==> config.mk <==
export PLATFORM = ihp-sg13g2
export DESIGN_NAME = k12_sync_fifo
export DESIGN_NICKNAME = d
export VERILOG_FILES = /design/src/rtl/k12_sync_fifo.sv
export SDC_FILE = /design/constraint.sdc
export NUM_CORES = 1
export LEC_CHECK = 0
export ABC_CLOCK_PERIOD_IN_PS = 1710
export BUFFER_PORTS_ARGS = -buffer_cell sg13g2_buf_2
export CAP_MARGIN = 10
export CORE_UTILIZATION = 39
export CTS_BUF_LIST = sg13g2_buf_2
export DETAILED_ROUTE_END_ITERATION = 10
export RECOVER_POWER = 50
export SETUP_SLACK_MARGIN = 0.3
export SYNTH_ARGS = -nofsm -noshare
export SYNTH_HDL_FRONTEND = slang
export SYNTH_SLANG_ARGS = --single-unit
==> constraint.sdc <==
create_clock -name clk -period 1.71 [get_ports clk]
set_input_delay 0 -clock clk [delete_from_list [all_inputs] [get_ports clk]]
set_output_delay 0 -clock clk [all_outputs]
set_load 0.02 [all_outputs]
==> src/rtl/k12_sync_fifo.sv <==
// First-word-fall-through synchronous FIFO; a push into a full FIFO is taken
// when a pop happens in the same cycle.
module k12_sync_fifo #(
    parameter int unsigned WIDTH = 41,
    parameter int unsigned DEPTH = 4
) (
    input  logic             clk,
    input  logic             rst,
    input  logic             push,
    input  logic [WIDTH-1:0] din,
    input  logic             pop,
    output logic [WIDTH-1:0] dout,
    output logic             empty,
    output logic             full
);

    localparam int unsigned AW = (DEPTH > 1) ? $clog2(DEPTH) : 1;
    localparam int unsigned CW = AW + 1;

    logic [WIDTH-1:0] mem_q [DEPTH];
    logic [AW-1:0]    wr_ptr_q, wr_ptr_d;
    logic [AW-1:0]    rd_ptr_q, rd_ptr_d;
    logic [CW-1:0]    count_q, count_d;
    logic             push_ok;
    logic             pop_ok;

    assign empty = (count_q == '0);
    assign full  = (count_q == CW'(DEPTH));
    assign dout  = mem_q[rd_ptr_q];

    // Accept/advance decisions and next pointer/occupancy values.
    always_comb begin
        pop_ok   = pop && !empty;
        push_ok  = push && (!full || pop_ok);
        wr_ptr_d = wr_ptr_q;
        rd_ptr_d = rd_ptr_q;
        count_d  = count_q + CW'(push_ok) - CW'(pop_ok);
        if (push_ok) wr_ptr_d = wr_ptr_q + AW'(1);
        if (pop_ok)  rd_ptr_d = rd_ptr_q + AW'(1);
    end

    // Pointer and occupancy registers.
    always_ff @(posedge clk) begin
        if (rst) begin
            wr_ptr_q <= '0;
            rd_ptr_q <= '0;
            count_q  <= '0;
        end else begin
            wr_ptr_q <= wr_ptr_d;
            rd_ptr_q <= rd_ptr_d;
            count_q  <= count_d;
        end
    end

    // Storage array; contents are don't-care until written.
    always_ff @(posedge clk) begin
        if (push_ok) mem_q[wr_ptr_q] <= din;
    end

endmodule

==> ihp-sg13g2_excerpts/config.mk <==
# Excerpt of ihp-sg13g2/config.mk
# The design's config.mk overrides what is set with ?=.
export DONT_USE_CELLS += \
sg13g2_lgcp_1 \
sg13g2_sighold \
sg13g2_slgcp_1 \
sg13g2_dfrbp_2
export CORE_MARGIN ?= 17.5
export PLACE_DENSITY ?= 0.65
export MIN_ROUTING_LAYER    ?= Metal2
export MAX_ROUTING_LAYER    ?= Metal5
==> ihp-sg13g2_excerpts/tech.lef <==
# Excerpt of ihp-sg13g2/lef/sg13g2_tech.lef
LAYER Metal1
  TYPE ROUTING ;
  DIRECTION HORIZONTAL ;
  PITCH 0.42 ;
  WIDTH 0.16 ;
END Metal1
LAYER Metal2
  TYPE ROUTING ;
  DIRECTION VERTICAL ;
  PITCH 0.48 ;
  WIDTH 0.20 ;
END Metal2
LAYER Metal3
  TYPE ROUTING ;
  DIRECTION HORIZONTAL ;
  PITCH 0.42 ;
  WIDTH 0.20 ;
END Metal3
LAYER Metal4
  TYPE ROUTING ;
  DIRECTION VERTICAL ;
  PITCH 0.48 ;
  WIDTH 0.20 ;
END Metal4
LAYER Metal5
  TYPE ROUTING ;
  DIRECTION HORIZONTAL ;
  PITCH 0.42 ;
  WIDTH 0.20 ;
END Metal5
# Excerpt of ihp-sg13g2/lef/sg13g2_stdcell.lef
SITE CoreSite
  CLASS CORE ;
  SIZE 0.48 BY 3.78 ;
END CoreSite
==> ihp-sg13g2_excerpts/setRC.tcl <==
# Excerpt of ihp-sg13g2/setRC.tcl
# kohm/um and pF/um, for estimates until the routed wires are extracted.
set_layer_rc -layer Metal2 -resistance 2.53519E-03 -capacitance 1.69121E-04
set_layer_rc -layer Metal3 -resistance 1.54329E-03 -capacitance 1.82832E-04
set_layer_rc -layer Metal4 -resistance 6.31424E-04 -capacitance 1.66454E-04
set_layer_rc -layer Metal5 -resistance 6.84051E-04 -capacitance 8.57431E-05
set_wire_rc -signal -resistance 2.07259E-03 -capacitance 1.73072E-04
set_wire_rc -clock -resistance 2.48603E-03 -capacitance 1.44812E-04
==> ihp-sg13g2_excerpts/cells.lib <==
/* An excerpt, not the whole library; the values are those that the flow read. It holds, for a
   selection of cell families, the type with the most instances after synthesis of the first run. It
   also covers part of the worst setup path after synthesis of the first run. Some of that path's
   arcs have their delay table, with only the index points near the path's slews and loads. Of an
   arc's conditions, only those that set its delay on the path are kept. The other tables are
   samples, cut to their first index points. Everything else is left out. */
/* ihp-sg13g2/lib/sg13g2_stdcell_typ_1p20V_25C.lib */
library (sg13g2_stdcell_typ_1p20V_25C) {
  delay_model : table_lookup;
  capacitive_load_unit (1,pf);
  leakage_power_unit : "1pW";
  time_unit : "1ns";
  voltage_unit : "1V";
  nom_temperature : 25;
  nom_voltage : 1.2;
  operating_conditions (sg13g2_stdcell_typ_1p20V_25C) {
    process : 1;
    temperature : 25;
    voltage : 1.2;
  }
  lu_table_template (TIMING_DELAY_7x7ds1) {
    variable_1 : input_net_transition;
    variable_2 : total_output_net_capacitance;
  }
  power_lut_template (passive_POWER_7x1ds1) {
    variable_1 : input_transition_time;
  }
  cell (sg13g2_a21oi_1) {
    area : 9.072;
    cell_leakage_power : 114.477;
    pin (Y) {
      direction : "output";
      function : "!((A1*A2)+B1)";
    }
    pin (A1) {
      direction : "input";
      capacitance : 0.00301392;
    }
    pin (A2) {
      direction : "input";
      capacitance : 0.00304949;
    }
    pin (B1) {
      direction : "input";
      capacitance : 0.00287829;
    }
  }
  cell (sg13g2_buf_16) {
    area : 45.36;
    pin (X) {
      direction : "output";
      function : "A";
      timing () {
        related_pin : "A";
        timing_sense : positive_unate;
        timing_type : combinational;
        cell_rise (TIMING_DELAY_7x7ds1) {
          index_1 ("0.0186, 0.0966");
          index_2 ("0.001, 0.3744");
          values ( \
            "0.0559696, 0.129942", \
            "0.09361, 0.168776" \
          );
        }
      }
    }
    pin (A) {
      direction : "input";
      capacitance : 0.0170499;
    }
  }
  cell (sg13g2_buf_8) {
    area : 23.5872;
    cell_leakage_power : 692.69;
    pin (X) {
      direction : "output";
      function : "A";
    }
    pin (A) {
      direction : "input";
      capacitance : 0.00856578;
    }
  }
  cell (sg13g2_dfrbpq_1) {
    area : 48.9888;
    cell_leakage_power : 510.516;
    pin (Q) {
      direction : "output";
      function : "IQ";
      timing () {
        related_pin : "CLK";
        timing_sense : non_unate;
        timing_type : rising_edge;
        cell_rise (TIMING_DELAY_7x7ds1) {
          index_1 ("0.0186, 0.0966");
          index_2 ("0.001, 0.0234, 0.039");
          values ( \
            "0.156312, 0.221556, 0.264872", \
            "0.193883, 0.259702, 0.303134" \
          );
        }
      }
    }
    pin (CLK) {
      direction : "input";
      capacitance : 0.00276968;
      internal_power () {
        rise_power (passive_POWER_7x1ds1) {
          index_1 ("0.0186, 0.0966, 0.174");
          values ( \
            "0.0110468, 0.0106605, 0.0106869" \
          );
        }
      }
    }
    pin (D) {
      direction : "input";
      capacitance : 0.00141962;
    }
    pin (RESET_B) {
      direction : "input";
      capacitance : 0.00508666;
    }
    ff (IQ,IQN) {
      clear : "RESET_B'";
      clocked_on : "CLK";
      next_state : "D";
    }
  }
  cell (sg13g2_mux2_1) {
    area : 18.144;
    cell_leakage_power : 246.339;
    pin (X) {
      direction : "output";
      function : "(!S*A0)+(S*A1)";
      timing () {
        related_pin : "S";
        timing_sense : negative_unate;
        timing_type : combinational;
        when : "(A0 * !A1)";
        cell_fall (TIMING_DELAY_7x7ds1) {
          index_1 ("0.0186, 0.0966, 0.174");
          index_2 ("0.001, 0.0234, 0.039");
          values ( \
            "0.138607, 0.204684, 0.240811", \
            "0.171992, 0.237997, 0.274246", \
            "0.193266, 0.259153, 0.295551" \
          );
        }
      }
    }
    pin (A0) {
      direction : "input";
      capacitance : 0.00278055;
    }
    pin (A1) {
      direction : "input";
      capacitance : 0.00288461;
    }
    pin (S) {
      direction : "input";
      capacitance : 0.00505031;
    }
  }
  cell (sg13g2_nor2_1) {
    area : 7.2576;
    cell_leakage_power : 82.9235;
    pin (Y) {
      direction : "output";
      function : "!(A+B)";
    }
    pin (A) {
      direction : "input";
      capacitance : 0.00304068;
    }
    pin (B) {
      direction : "input";
      capacitance : 0.00291906;
    }
  }
  cell (sg13g2_nor3_2) {
    area : 16.3296;
    pin (Y) {
      direction : "output";
      function : "!(A+B+C)";
      timing () {
        related_pin : "C";
        timing_sense : negative_unate;
        timing_type : combinational;
        cell_rise (TIMING_DELAY_7x7ds1) {
          index_1 ("0.0966, 0.174");
          index_2 ("0.001, 0.0468, 0.078");
          values ( \
            "0.0695274, 0.282839, 0.420789", \
            "0.0837911, 0.313448, 0.451341" \
          );
        }
      }
    }
    pin (A) {
      direction : "input";
      capacitance : 0.00575969;
    }
    pin (B) {
      direction : "input";
      capacitance : 0.0057518;
    }
    pin (C) {
      direction : "input";
      capacitance : 0.00557185;
    }
  }
  cell (sg13g2_or2_2) {
    area : 10.8864;
    pin (X) {
      direction : "output";
      function : "(A+B)";
      timing () {
        related_pin : "A";
        timing_sense : positive_unate;
        timing_type : combinational;
        cell_rise (TIMING_DELAY_7x7ds1) {
          index_1 ("0.0186, 0.0966, 0.174");
          index_2 ("0.001, 0.0468");
          values ( \
            "0.0665774, 0.138187", \
            "0.108122, 0.1805", \
            "0.136502, 0.211023" \
          );
        }
      }
    }
    pin (A) {
      direction : "input";
      capacitance : 0.00245609;
    }
    pin (B) {
      direction : "input";
      capacitance : 0.00228363;
    }
  }
}
; Use of the excerpt's cells after synthesis of the first run
[synth_cell_usage]
columns = cell_type, count, area_um2
row1 = dfrbpq_1, 173, 8475.1
row2 = mux2_1, 162, 2939.3
row3 = buf_8, 18, 424.6
row4 = nor2_1, 9, 65.3
row5 = a21oi_1, 4, 36.3
row6 = nor3_2, 2, 32.7
row7 = buf_16, 1, 45.4
row8 = or2_2, 1, 10.9
row9 = types not in the excerpt (21), 87, 2026.7
row10 = total, 457, 14056.2

; Worst setup path after synthesis of the first run, arc by arc
; No wires, ideal clock.
[synth_path_start]
path_kind = register to register
launch_clock_arrival_ns = 0.0000
[synth_arcs]
columns = cell_type, pins, edges, input_slew_ns, fanout, output_load_pF, arc_delay_ns
row1 = dfrbpq_1, CLK -> Q, rise -> rise, 0.0000, 1, 0.0173, 0.1948
row2 = buf_16, A -> X, rise -> rise, 0.0798, 10, 0.0283, 0.0910
row3 = or2_2, A -> X, rise -> rise, 0.0239, 3, 0.0099, 0.0833
row4 = o21ai_1, A1 -> Y, rise -> fall, 0.0346, 3, 0.0159, 0.1160
row5 = nor3_2, C -> Y, fall -> rise, 0.1107, 5, 0.0399, 0.2559
row6 = buf_8, A -> X, rise -> rise, 0.2833, 10, 0.0510, 0.1645
row7 = mux2_1, S -> X, rise -> fall, 0.0493, 1, 0.0014, 0.1530
[synth_path_end]
arrival_time_ns = 1.0586
t_required_ns = 1.5884
setup_slack_ns = 0.5297

==> results of run 1 <==
-- power groups by stage --
stage / clock network, mW / registers [mW] / logic, mW
2_1_floorplan: 0 / 7.44 / 1.32
3_3_place_gp: 0 / 7.57 / 1.66
3_5_place_dp: 0 / 7.63 / 1.70
4_1_cts: 1.57 / 7.53 / 1.79
5_1_grt: 1.74 / 7.61 / 1.99
6_report: 1.54 / 7.52 / 1.83
-- routing by layer --
metal | routed length [um] | share of wire (%) | global-route usage [%]
Metal2 | 13600 | 56 | 16.0
Metal3 | 10600 | 43 | 10.4
Metal4 | 174 | 0.72 | 0
Metal5 | 0 | 0 | 0
-- how the worst min path moves through the flow --
| stage | cells after the start | start | to |
|---|---|---|---|
| after floorplan | 1 | din[0] | mem_q[1][0] |
| after global placement | 2 | rst | count_q[0] |
| after detailed placement | 2 | rst | wr_ptr_q[0] |
| after CTS | 3 | rst | wr_ptr_q[0] |
| after global routing | 3 | rst | wr_ptr_q[0] |
| final | 3 | rst | wr_ptr_q[0] |
-- what timing repair did --
action	in CTS	in global routing
endpoints found under the hold margin	173	0
hold buffers	45	0
pin swaps	2	4
setup buffers	3	9
setup endpoints to repair	64	152
resized for setup	16	26
-- layout make-up --
| class | instances | share of cell area [%] |
|---|---|---|
| flip-flops and latches | 173 | 48.4 |
| multi-input cells | 248 | 28.3 |
| repair buffers | 189 | 13.1 |
| tie cells | 173 | 7.17 |
| clock buffers | 49 | 2.54 |
| clock inverters | 13 | 0.404 |
| inverters | 3 | 0.0932 |
-- cells by family (layout without fill, tap and decap cells) --
group | after synthesis | after routing
AOI/OAI and AO/OA | 8 | 8
buffers and inverters | 35 | 254
and+or+nand+nor | 30 | 30
xor gates and xnor gates | 5 | 5
DFF | 173 | 173
muxes | 205 | 205
other | 1 | 173
-- cell usage after synthesis (all sizes together) --
cell type and number:
a21oi 4, a221oi 1, and2 1, and3 1, and4 1, buf 32
dfrbpq 173, inv 3, mux2 164, mux4 41, nand2 1, nand2b 4
nand3 1, nand3b 1, nor2 11, nor2b 2, nor3 4, nor4 2
o21ai 3, or2 1, tiehi 1, xnor2 3, xor2 2
-- state kept, by name (all words and copies together) (netlist names), named ones only --
register	cells
count_q	3
mem_q	164
rd_ptr_q	2
wr_ptr_q	2
-- metrics by stage --
stage | hold slack [ns] | cells | total power [mW]
finish | 0.0978 | 848 | 10.9
global route | 0.0527 | 848 | 11.3
CTS | 0.0669 | 839 | 10.9
detailed placement | 0.194 | 729 | 9.32
global placement | 0.189 | 729 | 9.23
floorplan | 0.129 | 629 | 8.76
-- critical path: cells and delay by family (launching register included) --
| family | cells | cell delay [ns] |
|---|---|---|
| mux | 1 | 0.21 |
| simple gates | 2 | 0.30 |
| buf+inv | 3 | 0.50 |
| flops | 1 | 0.24 |
| compound gates | 1 | 0.07 |
==> impl_metrics.ini, run 1 <==
[run_status]
status = complete, but fails checks
violations = max-fanout violations

[placed_design]
place_ws_ns = 0.274
place_area_mm2 = 0.0160
hpwl_um = 17600
port_buffers = 87
routabilityCongestion = 0.514

[synthesis]
synthSimpleGateAreaFrac_pct = 2.07
syn_area_mm2 = 0.0141
synth_comb_area_leader = multiplexers
synth_warnings = 1
synthTopCellsByArea = dfrbpq_1 (60%), mux2_1 (21%), mux4_1 (11%)
synth.ff_latch_count = 173
synth.distinct_cells = 29
yosysTopAreaCell = dfrbpq_1
syn_inst = 457
seq_area_frac_synth_pct = 60.3
synth_compound_area_share_pct = 0.555
yosys.area_share.xor_xnor_pct = 0.516
synth.avg_cell_area_um2 = 30.8
synth.area.mux_share_pct = 32.3
synth_top_area_share_pct = 60.3

[floorplan]
core_mm2 = 0.0350
die_w_um = 225
start_util_pct = 40.1
rows = 49
ios = 88
taps = 0
die_area_mm2 = 0.0506
die_h_um = 225

[layout]
ff_latch_area_mm2 = 0.00848
nets = 882
drive_gt1_share_pct = 20.0
area_growth_pct = 24.6
multiInputGateArea_mm2 = 0.00496
fillCellCount = 1881
fin_area_mm2 = 0.0175
fin_util_pct = 50.0
final_common_cell = tiehi
diodes = 0
layout_common_cells = tiehi (173), dfrbpq_1 (170), mux2_1 (162)

[sta]
finalWorstSetupSlack_ns = 0.268
tightest_slew_ns = 0.295
period_needed_ns = 1.44
tns_ns = 0
setup_viol = 0
hold_viol_final = 0
timing.fmax_mhz = 694
slew_headroom_pct = 88.2
fin_worst_skew_ns = 0.0227
slew_viol_final = 0
rsz0062_at_grt = yes
drv_fanout = 1
post-route-period-util_pct = 84.3

[clock_tree]
cts.sinks = 173
root_buffer = buf_2
numCtsBuffers = 49
clk_latency_ns = 0.45
clkSlewWorstSetupHoldPaths_ns = 0.08
cts_max_level = 5
cts_tree = done
cts.path.max_buffers = 3

[grt]
antenna_found_initial = 0
grt_first_pass_wirelength_um = 37500
grt_max_degree = 17
grt_pass1_vias = 5275
grt_overflow = 0
grtUsageTotal_pct = 6.47

[worst_hold_path]
hp-class = input pin to flop

[critical_path]
crit_start = count_q[1]
r2r_start = count_q[1]
r2r_cells = 7
cp.arrival_ns = 1.77
required_ns = 2.04
crit_type = flop to flop
r2r_end = mem_q[1][16]
critPathMostFrequentCell = buf_1
cp-start-kind = flop
critPathMaxStageDelay_ns = 0.24
rrSetupSlack_ns = 0.27
crit_fanout = 8
slowest_stage = dfrbpq_2
cp-endpoint = mem_q[1][16]
cp_cell_sequence = or2_2 > o21ai_1 > buf_1 > nor2_1 > buf_4 > buf_1 > mux2_1
cp-end-kind = flop

[run]
drv_cap = 0

[route]
vias = 4605
viasPerCell = 5.43
ant_nets = 0
wl_um = 24300
post_drt_wl_per_cell_um = 28.7
drt_pre_antenna_iters = 4
drcViolationCount = 0
drt_iter0_markers = 173

[pwr]
p_leak_nw = 1210
clkPwrFrac_pct = 14.1
peakVddDrop_mv = 6.57
swShare_pct = 18.7
p_per_area_mw_per_mm2 = 621
p_switching_mw = 2.04
p_seq_share_pct = 69.0
intPower_mw = 8.85
p_comb_share_pct = 16.8
(Power assumes the default switching activity.)
==> run 2, diff against run 1 <==
--- a/config.mk
+++ b/config.mk
@@ -5,7 +5,7 @@
 export SDC_FILE = /design/constraint.sdc
 export NUM_CORES = 1
 export LEC_CHECK = 0
-export ABC_CLOCK_PERIOD_IN_PS = 1710
+export ABC_CLOCK_PERIOD_IN_PS = 1300
 export BUFFER_PORTS_ARGS = -buffer_cell sg13g2_buf_2
 export CAP_MARGIN = 10
 export CORE_UTILIZATION = 39
==> constraint.sdc (replaced) <==
create_clock -name clk -period 1.3 [get_ports clk]
set_input_delay 0 -clock clk [delete_from_list [all_inputs] [get_ports clk]]
set_output_delay 0 -clock clk [all_outputs]
set_load 0.02 [all_outputs]
==> run 2 against run 1 <==
The flow finishes with violations (max-fanout violations, negative setup slack). Clock skew up 0.0034 ns. First-iteration DRC count decreased by 20%. Critical path depth did not move. Fmax is 8.8% higher. Largest cell class unchanged. Highest routed layer unchanged.
==> impl_metrics.ini, run 2 (synthesized netlist as in run 1, its figures left out) <==
[run_status]
status = complete, but fails checks
violations = max-fanout violations, negative setup slack

[route]
ant_nets = 0
wl_metal3_um = 10800
wl_um = 24200
drcViolationCount = 0
post_drt_wl_per_cell_um = 28.4
routed-wl-metal4_um = 175
vias = 4557
viasPerCell = 5.35
drt-metal2-wl_um = 13200
top_layer = Metal4
drt_iter0_markers = 139
drt_pre_antenna_iters = 4

[layout]
largest-register = mem_q
final_common_cell = tiehi
area_growth_pct = 26.1
fillCellCount = 1874
nets = 885
fin_area_mm2 = 0.0177
layout_common_cells = tiehi (173), dfrbpq_1 (169), mux2_1 (162)
largest_reg_flops = 164
diodes = 0
drive_gt1_share_pct = 22.0
fin_util_pct = 50.6
top_regs = mem_q: 164 flops, count_q: 3 flops

[grt]
grt_overflow = 0
grt_pass1_vias = 5234
grt_max_degree = 17
grt_first_pass_wirelength_um = 37600
grtUsageTotal_pct = 6.43
antenna_found_initial = 0

[sta]
tightest_slew_ns = 0.265
tns_ns = -0.401
post-route-period-util_pct = 102
rsz0062_at_grt = yes
slew_viol_final = 0
timing.fmax_mhz = 755
setup_viol = 34
hold_viol_final = 0
finalWorstSetupSlack_ns = -0.0253
period_needed_ns = 1.33
hold_ws_ns = 0.111
slew_headroom_pct = 89.4
fin_worst_skew_ns = 0.0261
drv_fanout = 1

[critical_path]
crit_fanout = 6
cp-start-kind = flop
cp_cell_sequence = nand2b_1 > o21ai_1 > buf_1 > nor2_1 > buf_8 > buf_2 > mux2_1
crit_type = flop to flop
cp-end-kind = flop
slowest_stage = dfrbpq_1
rrSetupSlack_ns = -0.03
critPathMaxStageDelay_ns = 0.24
required_ns = 1.63
cp.arrival_ns = 1.65

[clock_tree]
cts_max_level = 5
root_buffer = buf_2
cts_tree = done
clk_latency_ns = 0.46
cts.path.max_buffers = 3
cts.sinks = 173
clkSlewWorstSetupHoldPaths_ns = 0.07
numCtsBuffers = 49

[pwr]
p_leak_nw = 1210
p_per_area_mw_per_mm2 = 815
peakVddDrop_mv = 6.39
total_power_mw = 14.4

[floorplan]
core_mm2 = 0.0350
die_w_um = 225
ios = 88
taps = 0
start_util_pct = 40.1
die_area_mm2 = 0.0506
rows = 49
die_h_um = 225

[run]
drv_cap = 0

[worst_hold_path]
hp-class = input pin to flop

[placed_design]
routabilityCongestion = 0.500
place_area_mm2 = 0.0161
port_buffers = 87
hpwl_um = 17800
[run 2: critical path, delay by kind of cell (launching register included)]
| family | cells | cell delay (ns) |
|---|---|---|
| buffers and inverters | 3 | 0.40 |
| AND/OR/NAND/NOR | 2 | 0.27 |
| flip-flops | 1 | 0.24 |
| multiplexers | 1 | 0.18 |
| AO/OA/AOI/OAI | 1 | 0.10 |
[run 2: final cells by class]
class / instances / area, um^2 / area share [%]
clock buffer: 49 / 445 / 2.51
clock inverter: 13 / 70.8 / 0.399
inverter: 3 / 16.3 / 0.0921
multi-input combinational: 248 / 4970 / 28.1
sequential: 173 / 8480 / 47.9
tie: 173 / 1260 / 7.08
timing repair buffer: 192 / 2480 / 14.0
[run 2: timing repair]
action,4_1_cts,5_1_grt
endpoints found under the hold margin,173,0
gates resized for setup,41,5
pin swaps,5,2
setup buffers,9,2
hold buffers,45,0
setup endpoints to repair,211,209
[run 2: stage by stage]
stage                     std cells  setup slack [ns]
after global placement          733             0.107
final                           851           -0.0253
after floorplan                 629             0.137
after global routing            851            -0.101
after detailed placement        733            0.0515
after CTS                       849           -0.0269
[run 2: metal layers]
layer | GRT usage [%] | vias up
Metal1 | - | 2480
Metal2 | 15.8 | 2034
Metal3 | 10.5 | 43
Metal4 | 0 | 0
Metal5 | 0 | -
[run 2: path summary, 6_finish.rpt]
path / from / endpoint / cells past startpoint
worst max-delay path: count_q[2] / mem_q[3][15] / 7
worst min register to register: mem_q[3][1] / mem_q[3][1] / 1
worst max register to register: count_q[2] / mem_q[3][15] / 7
worst min-delay path: rst / wr_ptr_q[1] / 3
[run 2: power breakdown]
group	total [mW]	internal [mW]	switching, mW
clock	2.04	0.776	1.27
combinational	2.51	1.62	0.886
sequential	9.89	9.32	0.567
total	14.4	11.7	2.72
==> run 3, diff against run 2 <==
--- a/config.mk
+++ b/config.mk
@@ -5,7 +5,7 @@
 export SDC_FILE = /design/constraint.sdc
 export NUM_CORES = 1
 export LEC_CHECK = 0
-export ABC_CLOCK_PERIOD_IN_PS = 1300
+export ABC_CLOCK_PERIOD_IN_PS = 1090
 export BUFFER_PORTS_ARGS = -buffer_cell sg13g2_buf_2
 export CAP_MARGIN = 10
 export CORE_UTILIZATION = 39
==> constraint.sdc (replaced) <==
create_clock -name clk -period 1.09 [get_ports clk]
set_input_delay 0 -clock clk [delete_from_list [all_inputs] [get_ports clk]]
set_output_delay 0 -clock clk [all_outputs]
set_load 0.02 [all_outputs]
==> run 3 against run 2 <==
Non-clock buffer count grew 28. Wire length is 1.8% higher. Critical endpoint is now dout[32]. Via count increased by 3.2%. Core utilization rose by 3.6 points. First-iteration DRC count stayed put. Sequential cell count did not move. Sequential share of layout area shrank 3.2 points. Clock power increased by 19%. The run still ends with max-fanout violations, negative setup slack unresolved. Sequential power rose by 19%.
==> impl_metrics.ini, run 3 (synthesized netlist as in run 1, its figures left out) <==
[run_status]
status = complete, but fails checks
violations = max-fanout violations, negative setup slack

[layout]
area_growth_pct = 35.0
largest_reg_flops = 164
layout_common_cells = tiehi (173), dfrbpq_1 (170), mux2_1 (162)
final_common_cell = tiehi
diodes = 0
top_regs = mem_q: 164 flops, count_q: 3 flops
largest-register = mem_q
nets = 913
fin_util_pct = 54.2
drive_gt1_share_pct = 25.1

[sta]
finalWorstSetupSlack_ns = -0.146
fin_worst_skew_ns = 0.0210
timing.fmax_mhz = 809
hold_viol_final = 0
post-route-period-util_pct = 113
drv_fanout = 1
tightest_slew_ns = 0.201
slew_headroom_pct = 92.0
setup_viol = 157
slew_viol_final = 0
period_needed_ns = 1.24
rsz0062_at_grt = yes
hold_ws_ns = 0.116

[grt]
grt_max_degree = 17
grtUsageTotal_pct = 6.49
antenna_found_initial = 0
grt_pass1_vias = 5359
grt_first_pass_wirelength_um = 38000
grt_overflow = 0

[pwr]
peakVddDrop_mv = 7.86
intPower_mw = 14.1
clkPwrFrac_pct = 14.0
p_switching_mw = 3.25
p_comb_share_pct = 18.0
p_seq_share_pct = 68.1
p_leak_nw = 1160
swShare_pct = 18.8
p_per_area_mw_per_mm2 = 913

[critical_path]
cp_cell_sequence = buf_8 > buf_16 > mux4_1 > buf_2
crit_type = flop to primary output
crit_fanout = 8
cp-start-kind = flop
r2r_start = count_q[1]
slowest_stage = mux4_1
critPathMaxStageDelay_ns = 0.24
cp.arrival_ns = 1.24
required_ns = 1.09
r2r_cells = 8
cp-end-kind = primary output

[route]
drcViolationCount = 0
vias = 4703
drt_pre_antenna_iters = 4
ant_nets = 0
viasPerCell = 5.35
wl_um = 24600
drt_iter0_markers = 139
post_drt_wl_per_cell_um = 28.0

[placed_design]
port_buffers = 87
hpwl_um = 17700
place_ws_ns = -0.0333
routabilityCongestion = 0.486

[floorplan]
die_h_um = 225
ios = 88
start_util_pct = 40.1
taps = 0
core_mm2 = 0.0350
die_w_um = 225
rows = 49
die_area_mm2 = 0.0506

[worst_hold_path]
min_path_cells = 3
hp-class = input pin to flop
hp-start = rst

[clock_tree]
numCtsBuffers = 49
cts_max_level = 5
cts.sinks = 173
cts_tree = done
clkSlewWorstSetupHoldPaths_ns = 0.07
root_buffer = buf_2
clk_latency_ns = 0.45
cts.path.max_buffers = 3

[run]
drv_cap = 0
[run 3: cell types whose count changed in the layout (fill, tap and decap cells not counted), sizes merged]
cell,previous run,this run
dlygate4sd3,45,44
buf,196,225
[run 3: layout make-up]
class | count | area [um^2]
clock buffers | 49 | 445
clock inverters | 13 | 70.8
fillers | 1811 | 16000
inverters | 3 | 30.8
multi-input cells | 248 | 5010
flip-flops and latches | 173 | 8480
tie cells | 173 | 1260
repair buffers | 220 | 3690
[run 3: power by group through the flow]
stage	sequential (mW)	clock, mW	combinational [mW]
floorplan	11.7	0	2.07
global placement	11.9	0	2.73
detailed placement	12.0	0	2.77
CTS	11.8	2.46	3.11
global route	11.9	2.72	3.38
finish	11.8	2.42	3.12
[run 3: critical path: cells and delay by family (launching register included)]
| family | cells | cell delay (ns) |
|---|---|---|
| buf+inv | 3 | 0.33 |
| flops | 1 | 0.22 |
| mux | 1 | 0.24 |
[run 3: worst paths after layout]
check / end / slack (ns)
max: dout[32] / -0.15
min: wr_ptr_q[1] / 0.12
max reg2reg: mem_q[1][11] / -0.04
min reg2reg: mem_q[0][6] / 0.32
[run 3: layer usage]
metal / vias up / wire length (um) / global-route usage, %
Metal2: 2125 / 13300 / 15.7
Metal5: - / 0 / 0
Metal3: 43 / 11100 / 10.8
Metal4: 0 / 260 / 0.00865
Metal1: 2535 / - / -
[run 3: stage by stage]
step	instance area, um^2	total power, mW	std cells	setup TNS, ns
after floorplan	15300	13.7	629	-5.15
after global placement	16500	14.6	744	-0.275
after detailed placement	16500	14.7	744	-0.881
after CTS	18800	17.4	868	-7.11
after global routing	19000	18.0	879	-20.96
final	19000	17.3	879	-6.50
[run 3: repair_timing]
action / 4_1_cts / 5_1_grt
hold endpoints to repair: 173 / 0
hold buffers: 44 / 0
gates cloned: 0 / 0
setup endpoints to repair: 214 / 216
setup buffers: 18 / 11
pin swaps: 14 / 11
resized for setup: 95 / 13
